==> src/rtl/bram_port_arbiter.sv <==
`default_nettype none
// ============================================================================
//  Module   : bram_port_arbiter
//  Purpose  : Round-robin sequencer sharing read-only BRAM port A between
//             CPU instruction fetch (imem) and display scan-out (vmem).
//             Also tracks the worst-case display wait.
//  Revision : 1.0 - initial release
// ============================================================================
module bram_port_arbiter #(
  parameter int MEM_LATENCY = 1,   // address register to q valid, 1..3
  parameter int WAIT_W      = 8    // width of saturating wait counters
) (
  input  logic              clk,
  input  logic              resetn,
  input  logic              imem_valid,
  input  logic [14:0]       imem_addr,
  output logic              imem_ready,
  output logic [31:0]       imem_rdata,
  input  logic              vmem_valid,
  input  logic [16:0]       vmem_addr,
  output logic              vmem_ready,
  output logic [31:0]       vmem_rdata,
  output logic [14:0]       mem_addr,
  input  logic [31:0]       mem_rdata,
  output logic [WAIT_W-1:0] vmem_max_wait,
  input  logic              clr_max
);

  typedef enum logic [1:0] {
    ST_IDLE = 2'd0,
    ST_WAIT = 2'd1,
    ST_DONE = 2'd2
  } state_t;

  localparam logic       c_OWN_CPU  = 1'b0;
  localparam logic       c_OWN_VID  = 1'b1;
  localparam logic [1:0] c_LAT_LOAD = 2'(MEM_LATENCY - 1);
  localparam logic [WAIT_W-1:0] c_WAIT_ONE = {{(WAIT_W-1){1'b0}}, 1'b1};

  state_t            state_q, state_d;
  logic              owner_q, owner_d;
  logic              last_q, last_d;
  logic [14:0]       mem_addr_q, mem_addr_d;
  logic [1:0]        off_q, off_d;
  logic [1:0]        lat_q, lat_d;
  logic [WAIT_W-1:0] iwait_q, iwait_d;
  logic [WAIT_W-1:0] vwait_q, vwait_d;
  logic [WAIT_W-1:0] vmax_q, vmax_d;

  logic              w_grant;
  logic              w_grant_vid;

  // Sequencer: arbitration, latency count, completion pulse and hand-over.
  always_comb begin
    state_d     = state_q;
    owner_d     = owner_q;
    last_d      = last_q;
    mem_addr_d  = mem_addr_q;
    off_d       = off_q;
    lat_d       = lat_q;
    w_grant     = 1'b0;
    w_grant_vid = 1'b0;
    imem_ready  = 1'b0;
    vmem_ready  = 1'b0;

    case (state_q)
      ST_IDLE: begin
        // Under contention the requester that was not served last wins.
        if (imem_valid || vmem_valid) begin
          w_grant     = 1'b1;
          w_grant_vid = vmem_valid && (!imem_valid || (last_q == c_OWN_CPU));
        end
      end
      ST_WAIT: begin
        if (lat_q == 2'd0) begin
          state_d = ST_DONE;
        end else begin
          lat_d = lat_q - 2'd1;
        end
      end
      ST_DONE: begin
        // The owner's valid is stale here; only the other side may chain in.
        last_d  = owner_q;
        state_d = ST_IDLE;
        if (owner_q == c_OWN_CPU) begin
          imem_ready = 1'b1;
          if (vmem_valid) begin
            w_grant     = 1'b1;
            w_grant_vid = 1'b1;
          end
        end else begin
          vmem_ready = 1'b1;
          if (imem_valid) begin
            w_grant     = 1'b1;
            w_grant_vid = 1'b0;
          end
        end
      end
      default: state_d = ST_IDLE;
    endcase

    if (w_grant) begin
      state_d = ST_WAIT;
      lat_d   = c_LAT_LOAD;
      owner_d = w_grant_vid;
      if (w_grant_vid) begin
        mem_addr_d = vmem_addr[16:2];
        off_d      = vmem_addr[1:0];
      end else begin
        mem_addr_d = imem_addr;
      end
    end
  end

  // Wait counters run while a request is pending and the port belongs to the
  // other side in the coming cycle; a grant clears them.
  always_comb begin
    iwait_d = iwait_q;
    vwait_d = vwait_q;
    vmax_d  = vmax_q;

    if (w_grant && !w_grant_vid) begin
      iwait_d = '0;
    end else if (imem_valid && (owner_d != c_OWN_CPU) && (iwait_q != '1)) begin
      iwait_d = iwait_q + c_WAIT_ONE;
    end

    if (w_grant && w_grant_vid) begin
      vwait_d = '0;
    end else if (vmem_valid && (owner_d != c_OWN_VID) && (vwait_q != '1)) begin
      vwait_d = vwait_q + c_WAIT_ONE;
    end

    if (clr_max) begin
      vmax_d = '0;
    end else if (w_grant && w_grant_vid && (vwait_q > vmax_q)) begin
      vmax_d = vwait_q;
    end
  end

  // State and datapath registers; reset aborts any transaction in flight.
  always_ff @(posedge clk or negedge resetn) begin
    if (!resetn) begin
      state_q    <= ST_IDLE;
      owner_q    <= c_OWN_CPU;
      last_q     <= c_OWN_CPU;
      mem_addr_q <= '0;
      off_q      <= '0;
      lat_q      <= '0;
      iwait_q    <= '0;
      vwait_q    <= '0;
      vmax_q     <= '0;
    end else begin
      state_q    <= state_d;
      owner_q    <= owner_d;
      last_q     <= last_d;
      mem_addr_q <= mem_addr_d;
      off_q      <= off_d;
      lat_q      <= lat_d;
      iwait_q    <= iwait_d;
      vwait_q    <= vwait_d;
      vmax_q     <= vmax_d;
    end
  end

  // Read data is only meaningful during the matching ready pulse.
  always_comb begin
    imem_rdata = mem_rdata;
    vmem_rdata = mem_rdata >> {off_q, 3'b000};
  end

  assign mem_addr      = mem_addr_q;
  assign vmem_max_wait = vmax_q;

endmodule
`default_nettype wire

==> config.mk <==
export PLATFORM = asap7
export DESIGN_NAME = bram_port_arbiter
export DESIGN_NICKNAME = d
export VERILOG_FILES = /design/src/rtl/bram_port_arbiter.sv
export SDC_FILE = /design/constraint.sdc
export NUM_CORES = 1
export LEC_CHECK = 0
export BUFFER_PORTS_ARGS = -buffer_cell BUFx2_ASAP7_75t_R
export CORE_UTILIZATION = 40
export CORNER = BC
export DETAILED_ROUTE_END_ITERATION = 8
export PLACE_DENSITY = 0.69
export RECOVER_POWER = 25
export SLEW_MARGIN = 20
export SYNTH_ARGS = -nofsm -noshare
export SYNTH_HDL_FRONTEND = slang
export SYNTH_SLANG_ARGS = --single-unit
==> constraint.sdc <==
# times in ps, capacitances in fF
create_clock -name clk -period 400 [get_ports clk]
set_input_delay 40 -clock clk [delete_from_list [all_inputs] [get_ports clk]]
set_output_delay 40 -clock clk [all_outputs]
set_load 5 [all_outputs]
# After elaboration in Yosys (flattened, before gate mapping)
# Index checks and enable logic that the tools add are counted.
# op_classes
reduce_logical,16
addsub,2
n_bitwise,2
magnitude_cmp,1
n_eq_ne,6
mux,24
shift,1
# op_table
op,count
$mux 8,4
$shr 32x5->32,1
$mux 15,1
$mux 1,11
$mux 2,5
$add 8x1->8 const B,1
$gt 8x8->1,1
$ne 8x8->1 const B,1
$reduce_and 2->1,3
$reduce_bool 2->1,3
$logic_and 1x1->1,5
$logic_not 2->1,2
$ne 2x2->1 const B,2
$pmux 1 s2,2
$pmux 2 s2,1
$ne 3x3->1 const B,1
$eq 2x1->1 const B,1
$eq 2x2->1 const B,1
$logic_or 1x1->1,2
$not 1->1,2
$sub 2x1->2 const B,1
$logic_not 1->1,1
# totals
input_bits,69
out_inout_bits,89
elab_cells,60
reg_bits,39

# Longest topological paths before layout
# depth
word_depth,11
ltp_mapped,8
ltp_nobuf,6

# Worst setup path before layout
# OpenSTA, ideal clock, no wires.
# synth_path
path_kind,register to register
from,register vwait_q[3]
to,register vwait_q[3]
slack_ps,181.8
period_less_slack_ps,218.2
stages_incl_launch_ff,8
t_arrival_ps,203.2
setup_ps,15.0
required_ps,385.0
n_path_buf,1
cell_sequence,DFFASRHQNx1 -> OR5x1 -> OR4x1 -> OA211x2 -> BUFx6f -> AND3x1 -> XNOR2x1 -> NOR2x1
# synth_between
elab_chain_len,3
word_cells_on_any_way,6
cone_classes,add/sub: 1; eq/ne: 1; mux: 2; reduce/logical: 2
# synth_rtl
element,line_no,text
"start, declared",47,"logic [WAIT_W-1:0] vwait_q, vwait_d;"
"start signal, assigned",161,vwait_q <= vwait_d;
$add 8x1->8 / $ne 8x8->1 (equally long branches),"131, 130",
$mux 8 / $logic_and 1x1->1 (equally long branches),130,end else if (vmem_valid && (owner_d != c_OWN_VID) && (vwait_q != '1)) begin
$mux 8 / $reduce_bool 2->1 (equally long branches),--,
# Several ways; a longest one is shown, not always the timed one. The select of a mux whose other input is x is not followed.
# A chain may end at the register's enable or synchronous reset.

# Final worst setup path
# layout_path
from,register off_q[1]
to,output port vmem_rdata[3]
# layout_between
elab_chain_len,1
# layout_rtl
element,line_no,text
"start, declared",44,"logic [1:0] off_q, off_d;"
"start signal, assigned",148,off_q <= '0;
"start signal, assigned",158,off_q <= off_d;
$shr 32x5->32,169,"vmem_rdata = mem_rdata >> {off_q, 3'b000};"
"end, declared",22,"output logic [31:0] vmem_rdata,"
# No other way between the ends.

==> results.cfg <==
[setup_path]
end_kind = primary output
critPathRequiredTime_ps = 360
cp_top_family = flip-flops
r2r_cells = 6
crit_path_max_fanout = 35
cpPeakStageDelay_ps = 102
path_buf_inv = 2
cp-start-kind = flop
regToRegSetupSlack_ps = 162
rr_startpoint = vwait_q[5]
worstPathArrival_ps = 252
startpoint = off_q[1]
worstSetupPathType = reg -> out
crit_cells = 4
crit_slowest_cell = DFFASRHQNx1
r2r_end = vmem_max_wait[4]
path_cells = OA211x2 > INVx1 > OA21x2 > BUFx2
endpoint = vmem_rdata[3]

[clocking]
cts.hold.buffers_added = 0
cts.reportedPaths.clkPinSlew_ps = 18
tritoncts = built
cts_buffers = 5
ctsLongestPathBuffers = 2
htreeDepth = 2
root_buffer = BUFx4
postCtsSetupBuffers = 0
cts_sinks = 39
insertion_delay_ps = 42
post_cts_resized = 0

[floorplanning]
rows = 39
core_um2 = 113
dieArea_um2 = 163
die_x_um = 12.8
start_util_pct = 41.2
boundaryPins = 158
die_h_um = 12.8

[pwr]
p_per_area_mw_per_mm2 = 19800
leakage_nw = 30.6
irDropWorstVdd_uv = 7070

[finish]
finalNonFillerCells = 615
nets = 605
diodes = 0
area_growth_syn_to_layout_pct = 27.2
fillers = 607
fin_util_pct = 52.4
drive_gt1_share_pct = 49.2

[drt]
drcViolationCount = 0
dr.pass1.iters = 3
via_count = 3812
first_iter_violations = 24
routed_wirelength_mm = 1.07
postRouteAntennaNets = 0
wire_per_inst_um = 1.73
viasPerCell = 6.20

[sta]
clock.fmax_mhz = 3420
maxSlewHeadroom_pct = 52.5
setup_tns_ps = 0
worstMarginPinSlew_ps = 152
rsz0062_at_grt = false
finalClockSkew_ps = 2.02
setup_viol_count_final = 0
timing.final.crit_share_pct = 73.0
hold_viol_final = 0
layout_min_cycle_time_ps = 292
hold_ws_ps = 10.3
slew_viol_final = 0

[global_route]
grt_overflow = 0
grt_pass1_vias = 3501
track_usage_pct = 7.72
grt_pass1_wl_mm = 1.65
grt_start_max_net_pins = 42

[synth]
yosysUniqueCellTypes = 32
syn_area_um2 = 46.4
synth_comb_area_leader = compound AO/OA/AOI/OAI gates
synth_compound_area_share_pct = 30.4
synth_xor_area_share_pct = 3.58
synth_adder_area_share_pct = 0.283
seq_area_frac_synth_pct = 31.9
synth-simple-area-share_pct = 18.4
synth_seq_cells = 39
ys_warn_count = 1
synthCells = 383
synth_area_per_cell_um2 = 0.121

[place]
portBuffers = 157
placedCellCount = 607
routabilityCongestion = 0.505
hpwl_um = 865

[run_status]
status = finished, final reports clean

[min_path]
hp-class = in -> reg

[flow_run]
max_cap_violations = 0
## cells by family (layout without fill, tap and decap cells)
kind of cell    Yosys count  count (layout)
buf+inv                 122             238
compound gates          116             116
simple gates             94              94
flops                    39              39
xor+xnor                 10              10
fa+ha+maj                 1               1
other cells               1              39
## final cells by class
| cell class | instances | area (µm²) | area share, % |
|---|---|---|---|
| Clock inverter | 1 | 0.0729 | 0.124 |
| Timing Repair Buffer | 161 | 11.8 | 20.0 |
| Tap cell | 78 | 2.27 | 3.86 |
| Sequential cell | 39 | 14.8 | 25.1 |
| Multi-Input combinational cell | 221 | 24.4 | 41.4 |
| Clock buffer | 7 | 0.919 | 1.56 |
| Tie cell | 39 | 1.71 | 2.89 |
| Inverter | 69 | 3.02 | 5.12 |
## worst min path at each step
stage / start / end / depth (start not counted)
finish: vmem_addr[1] / off_q[1] / 2
global route: vmem_addr[1] / off_q[1] / 2
CTS: vmem_addr[1] / off_q[1] / 2
detailed placement: mem_addr[14] / mem_addr[14] / 1
global placement: mem_addr[13] / mem_addr[13] / 1
floorplan: resetn / last_q / 0
## Yosys cell counts
cell,n,area (µm²)
XNOR2x1,2,0.350
NOR2x1,11,0.962
MAJx2,1,0.131
OR3x1,2,0.175
OR4x1,2,0.204
XOR2x2,3,0.481
BUFx6f,3,0.437
AO21x1,22,1.92
AOI211x1,4,0.700
XNOR2x2,3,0.481
BUFx2,49,3.57
AO211x2,8,1.87
AND4x1,1,0.102
AND3x1,14,1.22
OA21x2,14,1.43
OR5x1,2,0.233
INVx1,69,3.02
XOR2x1,2,0.350
OA211x2,35,4.08
BUFx3,1,0.0875
NAND2x1,29,2.54
AOI22x1,2,0.292
AND2x2,30,2.62
NAND2x2,1,0.146
OAI22x1,1,0.146
NOR3x1,2,0.321
AO22x1,9,1.18
AO221x1,1,0.146
OAI21x1,2,0.233
DFFASRHQNx1,39,14.8
AOI21x1,18,2.10
TIEHIx1,1,0.0437
## power by group
group | switching, mW | leakage (nW) | internal, mW
logic | 0.457 | 25.4 | 0.343
clock network | 0.0505 | 0.810 | 0.0592
registers | 0.0635 | 4.36 | 0.197
## routing by layer
metal	vias up	GRT usage, %	wire (µm)
M1	1495	-	-
M2	2005	17.3	405
M3	249	14.4	471
M4	63	3.23	136
M5	0	3.21	54
M6	0	0	0
M7	-	0	0
## flip-flops by register name, summed over array words and instances (netlist names)
| signal | flops |
|---|---|
| off_q | 2 |
| vmem_max_wait | 8 |
| owner_q | 1 |
| vwait_q | 8 |
| state_q | 2 |
| lat_q | 2 |
| mem_addr | 15 |
| last_q | 1 |
## placed cells by master, fill, tap and decap left out, drive strengths merged, types with 9 or more instances in the layout
cell and instances:
AO21 22, DFFASRHQN 39, AOI21 18, BUF 168
NAND2 30, OA211 35, AND3 14, OA21 14
AO22 9, NOR2 11, TIEHI 39, INV 70
AND2 30
## stage by stage
| stage | instance area [µm²] | power, mW | worst slack [ps] |
|---|---|---|---|
| after floorplan | 48.0 | 0.907 | 182 |
| after global placement | 58.0 | 1.06 | 157 |
| after detailed placement | 58.0 | 1.07 | 157 |
| after CTS | 59.0 | 1.18 | 108 |
| after global routing | 59.0 | 1.21 | 99.1 |
| final | 59.0 | 1.17 | 108 |
(Power assumes the default switching activity.)
